==> src/rtl/byte_unstrip_pkg.sv <==
// ---------------------------------------------------------------------------
// byte_unstrip_pkg
// Shared definitions for the lane striping pair (byte_strip / byte_unstrip):
//   - 8b/10b K-symbol code points used on the lanes
//   - the packed lane-group entry stored in the group FIFO
//   - serializer state encoding
//   - is_k_code(): membership test for the recognised K set
// ---------------------------------------------------------------------------
package byte_unstrip_pkg;

   localparam int DATA_W  = 8;               // one lane byte
   localparam int LANES   = 4;               // lanes per group
   localparam int GRP_W   = LANES * DATA_W + LANES;

   localparam logic [DATA_W-1:0] K_STP = 8'hFB;
   localparam logic [DATA_W-1:0] K_SDP = 8'h5C;
   localparam logic [DATA_W-1:0] K_END = 8'hFD;
   localparam logic [DATA_W-1:0] K_EDB = 8'hFE;
   localparam logic [DATA_W-1:0] K_COM = 8'hBC;
   localparam logic [DATA_W-1:0] K_SKP = 8'h1C;
   localparam logic [DATA_W-1:0] K_IDL = 8'h7C;

   // LANE0 occupies data[7:0] and dk[0]; lane k sits at data[8k +: 8].
   typedef struct packed {
      logic [LANES-1:0]        dk;
      logic [LANES*DATA_W-1:0] data;
   } lane_group_t;

   typedef enum logic [0:0] {
      SER_IDLE = 1'b0,
      SER_SEND = 1'b1
   } ser_state_t;

   function automatic logic is_k_code(input logic [DATA_W-1:0] b);
      logic hit;
      hit = 1'b0;
      case (b)
         K_STP, K_SDP, K_END, K_EDB, K_COM, K_SKP, K_IDL: hit = 1'b1;
         default:                                          hit = 1'b0;
      endcase
      return hit;
   endfunction

endpackage

==> src/rtl/byte_unstrip_fifo.sv <==
// ---------------------------------------------------------------------------
// lane_group_fifo
// Two-entry FIFO holding whole lane groups (32 data bits + 4 K flags).
// Ports:
//   CLK      clock, rising edge
//   RESET_L  synchronous active-low reset; empties the FIFO
//   push     write wdata (ignored when full)
//   wdata    lane group to store
//   pop      drop the head entry (ignored when empty)
//   rdata    head entry, valid whenever empty=0
//   full     both entries occupied
//   empty    no entry occupied
//   level    occupancy 0..2
// ---------------------------------------------------------------------------
module lane_group_fifo
   import byte_unstrip_pkg::*;
(
   input  logic        CLK,
   input  logic        RESET_L,
   input  logic        push,
   input  lane_group_t wdata,
   input  logic        pop,
   output lane_group_t rdata,
   output logic        full,
   output logic        empty,
   output logic [1:0]  level
);

   lane_group_t mem [2];
   logic        wr_ptr;
   logic        rd_ptr;
   logic        push_ok;
   logic        pop_ok;

   assign full    = (level == 2'd2);
   assign empty   = (level == 2'd0);
   assign push_ok = push && !full;
   assign pop_ok  = pop && !empty;
   assign rdata   = mem[rd_ptr];

   // Control: pointers and occupancy
   always_ff @(posedge CLK) begin
      if (!RESET_L) begin
         wr_ptr <= 1'b0;
         rd_ptr <= 1'b0;
         level  <= 2'd0;
      end else begin
         if (push_ok) wr_ptr <= ~wr_ptr;
         if (pop_ok)  rd_ptr <= ~rd_ptr;
         level <= level + 2'(push_ok) - 2'(pop_ok);
      end
   end

   // Storage: contents are don't-care until written, so no reset
   always_ff @(posedge CLK) begin
      if (push_ok) mem[wr_ptr] <= wdata;
   end

endmodule

==> src/rtl/byte_unstrip.sv <==
// ---------------------------------------------------------------------------
// byte_unstrip
// Collects 4-lane byte groups into a 2-deep FIFO and serializes them onto a
// single byte stream, LANE0 first. Flags unknown K codes and can optionally
// suppress SKP ordered-set symbols.
// Parameters:
//   DROP_SKP   1 = slots carrying K-SKP (1C) produce no valid output
// Ports:
//   CLK, RESET_L          clock, synchronous active-low reset
//   LANE0..LANE3, DK_0..3 lane bytes and K flags of one group
//   IN_VALID / IN_READY   group handshake; IN_READY is registered
//   D, DK                 serial byte and its K flag (registered)
//   VALID_OUT             D/DK carry a byte this cycle
//   ERR                   K flag set on a byte outside the K set
// ---------------------------------------------------------------------------
module byte_unstrip
   import byte_unstrip_pkg::*;
#(
   parameter bit DROP_SKP = 1'b0
)(
   input  logic              CLK,
   input  logic              RESET_L,
   input  logic [DATA_W-1:0] LANE0,
   input  logic [DATA_W-1:0] LANE1,
   input  logic [DATA_W-1:0] LANE2,
   input  logic [DATA_W-1:0] LANE3,
   input  logic              DK_0,
   input  logic              DK_1,
   input  logic              DK_2,
   input  logic              DK_3,
   input  logic              IN_VALID,
   output logic              IN_READY,
   output logic [DATA_W-1:0] D,
   output logic              DK,
   output logic              VALID_OUT,
   output logic              ERR
);

   lane_group_t       fifo_wdata;
   lane_group_t       head;
   logic              fifo_full;
   logic              fifo_empty;
   logic [1:0]        fifo_level;
   logic [1:0]        level_next;
   logic              push;
   logic              pop;
   logic              emit;
   logic              skp_drop;

   ser_state_t        state;
   logic [1:0]        slot;
   logic [DATA_W-1:0] slot_byte;
   logic              slot_dk;

   logic [DATA_W-1:0] d_p1;
   logic              dk_p1;
   logic              vld_p1;
   logic              err_p1;
   logic              rdy_p1;

   assign fifo_wdata = '{dk:   {DK_3, DK_2, DK_1, DK_0},
                         data: {LANE3, LANE2, LANE1, LANE0}};

   // IN_READY already guarantees space; !fifo_full only keeps the handshake
   // and the FIFO in exact agreement.
   assign push = IN_VALID && rdy_p1 && !fifo_full;

   // A slot is emitted every cycle the head entry exists. In SEND the FIFO is
   // never empty, so the state term only documents the intent.
   assign emit = (state == SER_SEND) || !fifo_empty;
   assign pop  = emit && (slot == 2'd3);

   // Occupancy as it will be after this edge; IN_READY is derived from it so
   // that no path exists from IN_VALID to IN_READY within a cycle.
   assign level_next = fifo_level + 2'(push) - 2'(pop);

   lane_group_fifo u_fifo (
      .CLK     (CLK),
      .RESET_L (RESET_L),
      .push    (push),
      .wdata   (fifo_wdata),
      .pop     (pop),
      .rdata   (head),
      .full    (fifo_full),
      .empty   (fifo_empty),
      .level   (fifo_level)
   );

   always_comb begin
      slot_byte = head.data[{slot, 3'b000} +: DATA_W];
      slot_dk   = head.dk[slot];
      skp_drop  = DROP_SKP && slot_dk && (slot_byte == K_SKP);
   end

   // Stage p1: serializer state, lane counter and registered outputs
   always_ff @(posedge CLK) begin
      if (!RESET_L) begin
         state  <= SER_IDLE;
         slot   <= 2'd0;
         rdy_p1 <= 1'b0;
         d_p1   <= '0;
         dk_p1  <= 1'b0;
         vld_p1 <= 1'b0;
         err_p1 <= 1'b0;
      end else begin
         rdy_p1 <= (level_next < 2'd2);
         vld_p1 <= 1'b0;
         err_p1 <= 1'b0;
         if (emit) begin
            slot <= slot + 2'd1;
            // Stay in SEND across a group boundary when another group is
            // (or is just being) queued, giving back-to-back output.
            if ((slot == 2'd3) && (level_next == 2'd0))
               state <= SER_IDLE;
            else
               state <= SER_SEND;
            // A dropped SKP still consumes its slot; D/DK keep their value.
            if (!skp_drop) begin
               d_p1   <= slot_byte;
               dk_p1  <= slot_dk;
               vld_p1 <= 1'b1;
               err_p1 <= slot_dk && !is_k_code(slot_byte);
            end
         end else begin
            state <= SER_IDLE;
         end
      end
   end

   assign IN_READY  = rdy_p1;
   assign D         = d_p1;
   assign DK        = dk_p1;
   assign VALID_OUT = vld_p1;
   assign ERR       = err_p1;

endmodule

==> config.mk <==
export PLATFORM = ihp-sg13g2
export DESIGN_NAME = byte_unstrip
export DESIGN_NICKNAME = d
export VERILOG_FILES = /design/src/rtl/byte_unstrip_pkg.sv /design/src/rtl/byte_unstrip_fifo.sv /design/src/rtl/byte_unstrip.sv
export SDC_FILE = /design/constraint.sdc
export NUM_CORES = 1
export LEC_CHECK = 0
export ABC_AREA = 1
export BUFFER_PORTS_ARGS = -buffer_cell sg13g2_buf_4
export CELL_PAD_IN_SITES_DETAIL_PLACEMENT = 2
export CELL_PAD_IN_SITES_GLOBAL_PLACEMENT = 2
export CORE_MARGIN = 20
export CORE_UTILIZATION = 35
export CTS_CLUSTER_DIAMETER = 80
export CTS_CLUSTER_SIZE = 7
export DETAILED_ROUTE_END_ITERATION = 12
export GPL_TIMING_DRIVEN = 1
export PLACE_DENSITY = 0.87
export SYNTH_ARGS = -nofsm -noshare
export SYNTH_HDL_FRONTEND = slang
export SYNTH_SLANG_ARGS = --single-unit
==> constraint.sdc <==
create_clock -name CLK -period 1.06 [get_ports CLK]
set_input_delay 0.053 -clock CLK [delete_from_list [all_inputs] [get_ports CLK]]
set_output_delay 0.053 -clock CLK [all_outputs]
set_load 0.005 [all_outputs]
==> results of run 1 <==
## worst max-delay path by stage
stage,startpoint,end,slack [ps],cells after the start
2_1_floorplan,slot[0]$_SDFFE_PN0P_,state$_SDFF_PN0_,50,9
3_3_place_gp,slot[0]$_SDFFE_PN0P_,ERR$_SDFF_PN0_,-110,9
3_5_place_dp,u_fifo.level[1]$_SDFF_PN0_,u_fifo.mem[0][34]$_DFFE_PP_,-210,8
4_1_cts,flip-flop,ERR$_SDFF_PN0_,-90,11
5_1_grt,slot[0]$_SDFFE_PN0P_,ERR$_SDFF_PN0_,-350,10
6_report,flip-flop,ERR$_SDFF_PN0_,-250,13
## cell type report
cell class	instances	area (sq um)	share of cell area
Clock buffer	17	749	0.0598
Tie cell	92	668	0.0533
Multi-Input combinational cell	357	3270	0.261
Clock inverter	4	21.8	0.00174
Timing Repair Buffer	202	2900	0.231
Sequential cell	92	4520	0.361
Inverter	66	399	0.0319
## metal layers
metal / share of wire / global-route usage / vias to the layer above
Metal1: - / - / 2289
Metal2: 0.60 / 0.226 / 2355
Metal3: 0.35 / 0.112 / 166
Metal4: 0.049 / 0.00132 / 2
Metal5: 0.00038 / 0 / -
## critical path: cells and delay by family (launching register included)
family	cells	cell delay, ps
compound gates	1	80
simple gates	8	630
flops	1	210
buf+inv	4	270
## cells by family after synthesis
| group | Yosys count |
|---|---|
| and+or+nand+nor | 222 |
| AOI/OAI and AO/OA | 132 |
| buffers and inverters | 95 |
| DFF | 92 |
| muxes | 2 |
| xor gates and xnor gates | 1 |
| other | 1 |
## timing repair
action,in CTS,in global routing
endpoints found under the hold margin,76,0
pin swaps,21,32
resized for setup,60,70
setup buffers,14,37
hold buffers,37,0
endpoints found under the setup margin,80,78
## cells in the final DEF, fill, tap and decap left out, drive strengths merged
master | Yosys | routed
a21oi | 36 | 36
a22oi | 1 | 1
buf | 29 | 182
dfrbpq | 92 | 92
dlygate4sd3 | 0 | 37
inv | 66 | 70
mux2 | 2 | 2
nand2 | 127 | 127
nand2b | 36 | 36
nand3 | 17 | 17
nand3b | 6 | 6
nor2 | 28 | 28
nor2b | 2 | 2
nor3 | 6 | 6
o21ai | 95 | 95
tiehi | 1 | 92
xor2 | 1 | 1
## power by group through the flow
stage / logic, uW / clock network (uW) / registers [uW]
final: 2000 / 3410 / 6150
after global routing: 2170 / 3590 / 6220
after CTS: 1650 / 3420 / 6120
after detailed placement: 1460 / 0 / 6140
after global placement: 1360 / 0 / 6120
after floorplan: 933 / 0 / 5990
## per-stage QoR
step	utilization	hold slack (ps)	std cells	total power, uW	area [sq um]
after detailed placement	0.436	245	743	7610	10100
after CTS	0.513	115	815	11200	11900
after global placement	0.436	237	741	7470	10100
after global routing	0.539	190	830	12000	12500
final	0.539	193	830	11600	12500
after floorplan	-	155	636	6920	8950
## state kept, by name (all words and copies together) (netlist names), named ones only
| signal | count |
|---|---|
| u_fifo.wr_ptr | 1 |
| IN_READY | 1 |
| VALID_OUT | 1 |
| D | 8 |
| slot | 2 |
| ERR | 1 |
| DK | 1 |
| u_fifo.mem | 72 |
| u_fifo.level | 2 |
| u_fifo.rd_ptr | 1 |
| state | 1 |
==> summary.md, run 1 <==
| Metric | Value |
|---|---|
| Netlist cell types | 26 |
| Antenna violations before repair | 0 |
| Logic pwr share | 0.173 |
| Largest family of logic cells by synthesized area | simple AND/OR/NAND/NOR gates |
| Sequential Power Share | 0.532 |
| Dpl ws | -207 ps |
| Root Driver | buf_8 |
| GPL Wtd Cong | 0.495 |
| Crit path largest cell delay | about 210 ps |
| Grt total ovfl | 0 |
| Core area | roughly 23000 sq um |
| Final setup violating endpoints | 17 |
| CP startpoint kind | flip-flop |
| Die height | just under 200 microns |
| Row count | 40 |
| Antenna cells | 0 |
| Synth area leaders | dfrbpq_1 (54%), nand2_1 (11%), o21ai_1 (10%) |
| Die width | slightly below 200 microns |
| Synth Instances | approximately 550 |
| Synthesized-area fraction occupied by xor and xnor cells | 0.00175 |
| Clock power share | 0.295 |
| Metal2 WL | 15900 microns |
| Initial core utilization | 0.357 |
| Critical path class | reg2reg |
| Slew Limit Fails | 0 |
| Highest clock rate | 765 MHz |
| Number of buffers created by CTS | 17 |
| WL per Instance | 32.0 microns |
| Leakage power | 0.760 uW |
| Most numerous cell in the Yosys netlist | nand2_1 |
| #FFs+latches synth | roughly 90 |
| Most frequent CP cell | nand2_2 |
| Synth top area share | 0.543 |
| Metal3 wire len | between 9000 and 10000 microns |
| Failing checks | max-fanout violations, negative setup slack |
| Hold Path Sink | u_fifo.mem[1][34]$_DFFE_PP_ |
| CTS Sinks | just over 90 |
| Min-delay src | IN_VALID |
| Top FF cell, synth | dfrbpq_1 |
| Clk Latency, worst-skew pair | about 300 ps |
| Critical path endpoint category | flip-flop |
| Synth area leader | dfrbpq_1 |
| Yosys warnings | 1 |
| Crit share post-route | 1.23 |
| Reg2Reg Depth | 13 |
| Psw | about 2600 uW |
| Max-fanout violation count | 1 |
| CP max FO | 7 |
| Worst slew pin tran | between 200 and 250 ps |
| Status | finished, violations left |
| CTS Buffer Depth | 2 |
| Metal4 wire len | about 1300 microns |
| Vias in the first global route | 4905 |
| Area Overhead vs Synth | 51.0% |
| Routed vias | just under 5000 |
| Pin count of the biggest net entering global routing | 17 |
| RSZ-0062 raised after global routing | yes |
| Slew headroom | 0.913 |
| DRC | 0 |
| I/O pins | 51 |
| Simple-gate share of the synthesized area | 0.217 |
| ANT nets after route | 0 |
| Post-layout minimum cycle time | 1310 ps |
| Synth Cell Area | 8290 sq um |
| DRT Wirelength | about 27000 microns |
| Power Density | roughly 920 nW/um^2 |
| Global-route wire length before repair | about 34000 microns |
| All-Layer GR Usage | 0.0816 |
| Peak VDD IR | 73.9 mV |
| Net Sw Frac | 0.224 |
| Commonest cells in the netlist | nand2_1 (122), o21ai_1 (95), dfrbpq_1 (92) |
| Clk slew on worst S/H paths | ~30 ps |
| Worst path required time | ~1200 ps |
| Mux cell area share after synthesis | 0.00438 |
| Port bufs | 50 |
| H-tree levels | 4 |
| Worst reg2reg setup slack | -250 ps |
| Well Taps | 0 |
| Skew final | between 3 and 4 ps |
| CTS tree | done |
| Reg2reg end | ERR$_SDFF_PN0_ |
| Register area share after synthesis | 0.543 |
| Vias per cell | around 5.8 |
| Share of layout cells above drive strength 1 | 0.239 |
| Die ar. | ~38000 sq um |
| PnR worst setup slack | -248 ps |
| Hold path cells | 6 |
| Max Cap Viol | 0 |
| Fill count | 1427 |
| Dpl hpwl | 15700 microns |
| Detailed Route Iter0 Violations | about 300 |
| Setup TNS | -1450 ps |
| DRT Pass-1 Iters | 5 |
| Complex-gate fraction of the synthesized area | 0.146 |
| Final hold vios | 0 |
| Post-Syn Area per Cell | 15.2 sq um |
| Critical path data arrival time | 1480 ps |
| CP cell instances | buf_8 -> inv_8 -> buf_1 -> nor2_1 -> nand2b_1 -> nand2_2 -> inv_1 -> nand2_2 -> nand2_2 -> nand2_2 -> nand2_2 -> nor2_2 -> a21oi_1 |
| Pint | between 8000 and 9000 uW |
| Worst path slowest cell | dfrbpq_2 |
| Worst hold path class | in2reg |
| Post-layout net count | 867 |
Power figures use the tool's default switching activity.
==> run 2: changes to the inputs <==
Settings changed: CORE_MARGIN 20 to 18, CTS_BUF_LIST set to sg13g2_buf_8, PLACE_DENSITY 0.87 to 0.77.
==> run 2 against run 1 <==
- register-to-register slack better by 70 ps
- worst setup slack better by 74 ps
- critical path depth increased by 1
- routed wire length is 26% lower
- hold slack lost 180 ps
- flip-flop and latch count unchanged
- total power fell by 15%
- the flow still finishes with violations (max-fanout violations, negative setup slack)
- via count down 14%
- critical endpoint unchanged
- non-clock buffer count down 36
- sequential power is 1% lower
- clock-buffer cell count unchanged
==> summary.md, run 2 (synthesis results as in run 1) <==
| Metric | Value |
|---|---|
| H-tree levels | 4 |
| CP max FO | 4 |
| Fill count | approximately 1500 |
| Metal4 wire len | about 400 microns |
| WL per Instance | 24.9 microns |
| Leakage power | between 0.8 and 0.9 uW |
| Post-Layout Cell Count | between 700 and 800 |
| GPL Wtd Cong | about 0.47 |
| DRT Pass-1 Iters | 4 |
| PnR worst setup slack | -174 ps |
| Area Overhead vs Synth | 35.1% |
| DP Area | a little over 10000 sq um |
| CP startpoint kind | flip-flop |
| Multi-input logic area | between 3000 and 4000 sq um |
| Crit share post-route | 1.16 |
| Critical path class | reg2reg |
| Metal3 wire len | 7910 microns |
| Dpl ws | -328 ps |
| Row count | 40 |
| Worst hold path class | in2reg |
| Setup TNS | -498 ps |
| Detailed Route Iter0 Violations | 170 |
| Highest clock rate | 810 MHz |
| DP Cell Count | ~750 |
| Die ar. | ~36000 sq um |
| CTS Sinks | between 90 and 100 |
| Most frequent cells in the layout | nand2_1 (106), o21ai_1 (95), tiehi (92) |
| Dpl hpwl | roughly 16000 microns |
| Die height | between 150 and 200 microns |
| Number of buffers created by CTS | 17 |
| Min-delay src | LANE1[4] |
| Reg2reg end | ERR$_SDFF_PN0_ |
| Commonest non-fill, non-tap cell in the layout | nand2_1 |
| Worst reg2reg setup slack | -170 ps |
| Initial core utilization | 0.357 |
| DRC | 0 |
| Max reg flops | 72 |
| Vias in the first global route | around 4600 |
| Reg2Reg Depth | 14 |
| Critical path data arrival time | ~1400 ps |
| Skew final | ~4.2 ps |
| Largest register by flop count | u_fifo.mem |
| Well Taps | 0 |
| Max-fanout violation count | 1 |
| Peak VDD IR | about 30 mV |
| Critical path endpoint category | flip-flop |
| Status | finished, violations left |
| Seq. cell area | around 4500 sq um |
| Post-layout net count | 831 |
| ANT nets after route | 0 |
| Worst slew pin tran | 200 ps |
| Failing checks | max-fanout violations, negative setup slack |
| Pin count of the biggest net entering global routing | 17 |
| Core area | about 23000 sq um |
| Vias per cell | 5.20 |
| Final hold vios | 0 |
| RSZ-0062 raised after global routing | yes |
| Hold Path Sink | u_fifo.mem[1][12]$_DFFE_PP_ |
| Antenna cells | 0 |
| Clk slew on worst S/H paths | roughly 30 ps |
| RR Startpoint | slot[0]$_SDFFE_PN0P_ |
| Final Cell Area | between 10000 and 15000 sq um |
| Post-layout minimum cycle time | 1230 ps |
| I/O pins | just over 50 |
| Routed vias | between 4000 and 5000 |
| Clk Latency, worst-skew pair | ~240 ps |
| Max Cap Viol | 0 |
| Slew Limit Fails | 0 |
| Root Driver | buf_8 |
| Die width | between 150 and 200 microns |
| Global-route wire length before repair | 31300 microns |
| All-Layer GR Usage | 0.0769 |
| CTS Buffer Depth | 2 |
| DRT Wirelength | a little under 20000 microns |
| Port bufs | 50 |
| Worst path required time | 1180 ps |
| Metal2 WL | roughly 11000 microns |
| Slew headroom | 0.920 |
| Worst hold margin | 15.1 ps |
| Final setup violating endpoints | 8 |
| Share of layout cells above drive strength 1 | 0.225 |
| CTS tree | done |
| Antenna violations before repair | 0 |
| Grt total ovfl | 0 |
| Power Density | approximately 880 nW/um^2 |
| Hold path cells | 3 |
==> run 2: stage by stage <==
step                      power (uW)   util
final                           9820  0.483
after global routing           10300  0.483
after floorplan                 6920      -
after CTS                       9840  0.475
after detailed placement        7630  0.440
after global placement          7520  0.440
==> run 2: what timing repair did <==
item	in CTS	in global routing
endpoints found under the hold margin	14	2
resized for setup	44	35
cloned	0	0
pin swaps	9	7
setup buffers	10	7
hold buffers	10	2
setup endpoints to repair	60	48
==> run 2: how the worst max path moves through the flow <==
stage | from | endpoint | slack [ps] | cells past startpoint
after detailed placement | slot[0]$_SDFFE_PN0P_ | ERR$_SDFF_PN0_ | -330 | 9
after global placement | slot[0]$_SDFFE_PN0P_ | ERR$_SDFF_PN0_ | -230 | 9
after floorplan | slot[0]$_SDFFE_PN0P_ | state$_SDFF_PN0_ | 50 | 9
after CTS | slot[0]$_SDFFE_PN0P_ | ERR$_SDFF_PN0_ | -170 | 9
final | slot[0]$_SDFFE_PN0P_ | ERR$_SDFF_PN0_ | -170 | 14
after global routing | slot[0]$_SDFFE_PN0P_ | ERR$_SDFF_PN0_ | -280 | 13
==> run 2: critical path, cell delays in order (launching register included) <==
cell and delay (ps):
dfrbpq_2 220, buf_8 90, inv_8 30, nand2_2 90, buf_1 100, nor2_2 50
nand2b_1 80, nand2_2 60, inv_1 50, nand2_2 50, nand2_2 60, nand2_1 40
nand2_1 60, nor2_1 70, a21oi_1 70
==> run 2: final cells by class <==
class                   count  share of cell area
flip-flops and latches     92               0.403
multi-input cells         357               0.290
repair buffers            166               0.175
tie cells                  92              0.0596
clock buffers              17              0.0358
inverters                  66              0.0356
clock inverters             4             0.00194
==> run 2: metal layers <==
layer,GRT usage,vias up,part of all wire
Metal2,0.209,1851,0.58
Metal1,-,2219,-
Metal3,0.110,62,0.40
Metal5,0,-,0
Metal4,0,0,0.020
==> run 2: power breakdown <==
group | internal [uW] | switching [uW]
clock network | 1180 | 901
registers | 5770 | 315
logic | 790 | 863
total | 7740 | 2080
==> run 3: changes to the inputs <==
Settings changed: ABC_AREA 1 to unset, CORE_UTILIZATION 35 to 40, PLACE_DENSITY 0.77 to 0.78, REMOVE_ABC_BUFFERS set to 1.
==> run 3 against run 2 <==
- the run still ends with max-fanout violations, negative setup slack unresolved
- total power is 4.6% higher
- final area fell by 4.4%
- sequential power grew 4.6%
- via count down 31%
- largest power group unchanged
- highest routed layer unchanged
==> summary.md, run 3 <==
| Metric | Value |
|---|---|
| Status | finished, violations left |
| Failing checks | max-fanout violations, negative setup slack |
| Worst slew pin tran | between 150 and 200 ps |
| Routed vias | around 2800 |
| WP buf/inv | 1 |
| Skew final | about 4.2 ps |
| ANT nets after route | 0 |
| WL per Instance | around 29 microns |
| Pint | about 8300 uW |
| Vias per cell | between 5 and 6 |
| H-tree levels | 4 |
| Clock power share | 0.201 |
| Die width | about 180 microns |
| Net Sw Frac | 0.187 |
| Critical path depth in cells | 7 |
| Netlist cell types | 28 |
| Yosys warnings | 1 |
| I/O pins | just over 50 |
| Initial core utilization | 0.411 |
| Worst setup path end | ERR$_SDFF_PN0_ |
| Logic pwr share | 0.180 |
| Register area share after synthesis | 0.578 |
| Worst hold path class | in2reg |
| Die ar. | just over 30000 sq um |
| Root Driver | buf_8 |
| DRT Pass-1 Iters | 4 |
| Largest register by flop count | u_fifo.mem |
| Critical path class | reg2reg |
| Slew Limit Fails | 0 |
| Pin count of the biggest net entering global routing | 17 |
| Fill count | 1060 |
| Clk slew on worst S/H paths | 30 ps |
| Worst path required time | roughly 1200 ps |
| CTS Sinks | 92 |
| Most frequent cells in the layout | tiehi (92), dfrbpq_1 (91), mux2_1 (91) |
| Worst hold margin | between 20 and 25 ps |
| Crit share post-route | 1.23 |
| Top FF cell, synth | dfrbpq_1 |
| CP delay by family, top | multiplexers |
| Final core utilization | 0.566 |
| DP Area | 9550 sq um |
| Synth Instances | around 300 |
| Synth area leaders | dfrbpq_1 (58%), mux2_1 (21%), mux4_1 (7.3%) |
| Vias in the first global route | 3199 |
| Leakage power | 0.596 uW |
| Final hold vios | 0 |
| Highest clock rate | approximately 770 MHz |
| DP Cell Count | ~490 |
| Max-fanout violation count | 1 |
| Final setup violating endpoints | 9 |
| PnR worst setup slack | -240 ps |
| Power Density | about 960 nW/um^2 |
| Reg2Reg Depth | 7 |
| Die height | ~180 microns |
| Peak VDD IR | 18.3 mV |
| CP startpoint kind | flip-flop |
| Port bufs | 50 |
| Reg2reg end | ERR$_SDFF_PN0_ |
| Max reg flops | 72 |
| Psw | 1920 uW |
| Post-Syn Area per Cell | ~26 sq um |
| CP max FO | 4 |
| RSZ-0062 raised after global routing | yes |
| Synth Cell Area | ~7800 sq um |
| Area Overhead vs Synth | 37.5% |
| Well Taps | 0 |
| Commonest non-fill, non-tap cell in the layout | tiehi |
| Critical path data arrival time | approximately 1400 ps |
| Crit path largest cell delay | approximately 240 ps |
| Synth area leader | dfrbpq_1 |
| Grt total ovfl | 0 |
| DRC | 0 |
| Final Cell Area | ~11000 sq um |
| Worst path slowest cell | mux4_1 |
| CTS tree | done |
| Antenna violations before repair | 0 |
| Antenna cells | 0 |
| Row count | 36 |
| Slew headroom | 0.928 |
| GPL Wtd Cong | between 0.4 and 0.5 |
| Global-route wire length before repair | ~23000 microns |
| Setup TNS | -1110 ps |
| Max Cap Viol | 0 |
| #FFs+latches synth | 92 |
| Worst reg2reg setup slack | -240 ps |
| Clk Latency, worst-skew pair | between 200 and 250 ps |
| Share of layout cells above drive strength 1 | 0.223 |
| Synth top area share | 0.578 |
| Dpl hpwl | about 11000 microns |
| Commonest cells in the netlist | dfrbpq_1 (92), mux2_1 (92), and2_1 (16) |
| CTS Buffer Depth | 2 |
| Post-layout net count | 574 |
| Post-layout minimum cycle time | about 1300 ps |
| All-Layer GR Usage | 0.0689 |
| DRT Wirelength | roughly 16000 microns |
| Critical path endpoint category | flip-flop |
| Sequential Power Share | 0.619 |
| Core area | ~19000 sq um |
| Number of buffers created by CTS | 17 |
| CP cell instances | buf_2 -> mux2_1 -> mux4_1 -> xor2_1 -> mux2_1 -> a21o_1 -> a21oi_2 |
| Most frequent CP cell | mux2_1 |
| Detailed Route Iter0 Violations | 110 |
| Post-Layout Cell Count | around 540 |
run 3: cell types whose count changed after synthesis, sizes merged, moves of 6 or more:
cell	change
a21oi	-31
and2	+16
buf	-9
inv	-61
mux2	+90
mux4	+15
nand2	-117
nand2b	-28
nand3	-15
nand3b	-6
nor2	-25
o21ai	-82
run 3: per-stage QoR:
stage / total power [uW] / setup WS, ps
finish: 10300 / -240
global route: 10700 / -309
CTS: 10200 / -237
detailed placement: 8070 / -321
global placement: 7980 / -260
floorplan: 7350 / -1310
run 3: per-layer routing:
layer	vias up	track usage	routed length, microns
Metal5	-	0	0
Metal4	0	0	53
Metal3	8	0.104	6090
Metal2	1284	0.181	9410
Metal1	1552	-	-
run 3: worst min-delay path by stage:
stage | start | to | slack, ps | depth (start not counted)
6_report | LANE0[3] | u_fifo.mem[0][3]$_DFFE_PP_ | 20 | 2
5_1_grt | LANE0[3] | u_fifo.mem[0][3]$_DFFE_PP_ | 1 | 2
4_1_cts | LANE2[2] | u_fifo.mem[1][18]$_DFFE_PP_ | 2 | 2
3_5_place_dp | RESET_L | u_fifo.level[0]$_SDFF_PN0_ | 230 | 3
3_3_place_gp | RESET_L | u_fifo.level[0]$_SDFF_PN0_ | 230 | 3
2_1_floorplan | RESET_L | u_fifo.level[0]$_SDFF_PN0_ | 130 | 2
run 3: power by group through the flow:
stage,clock network [uW],logic [uW],registers [uW]
3_3_place_gp,0,1590,6390
6_report,2060,1850,6360
2_1_floorplan,0,1110,6240
4_1_cts,2100,1730,6370
5_1_grt,2230,2020,6450
3_5_place_dp,0,1660,6410
run 3: worst register-to-register path, stage delays in order, from the launching register on:
cell	delay, ps
dfrbpq_2	220
buf_2	110
mux2_1	160
mux4_1	240
xor2_1	120
mux2_1	130
a21o_1	130
a21oi_2	70
run 3: layout make-up:
cell class / count / area, sq um / share of cell area
multi-input combinational: 183 / 3030 / 0.282
tie: 92 / 668 / 0.0623
clock buffer: 17 / 401 / 0.0374
clock inverter: 4 / 21.8 / 0.00203
timing repair buffer: 144 / 2060 / 0.192
sequential: 92 / 4510 / 0.421
inverter: 5 / 27.2 / 0.00254
run 3: timing repair:
item | in CTS | in global routing
hold buffers | 1 | 16
hold endpoints to repair | 4 | 27
setup endpoints to repair | 45 | 79
gates cloned | 0 | 0
resized for setup | 28 | 20
setup buffers | 5 | 8
pin swaps | 1 | 2
run 3: kinds of logic (layout without fill, tap and decap cells):
logic type,Yosys count,in the layout,share of synthesized area
AO/OA/AOI/OAI,21,21,0.0261
AND/OR/NAND/NOR,50,50,0.0573
flip-flops,92,92,0.578
buffers and inverters,25,170,0.0405
multiplexers,107,107,0.288
XOR/XNOR,5,5,0.00931
other,1,92,0.000931
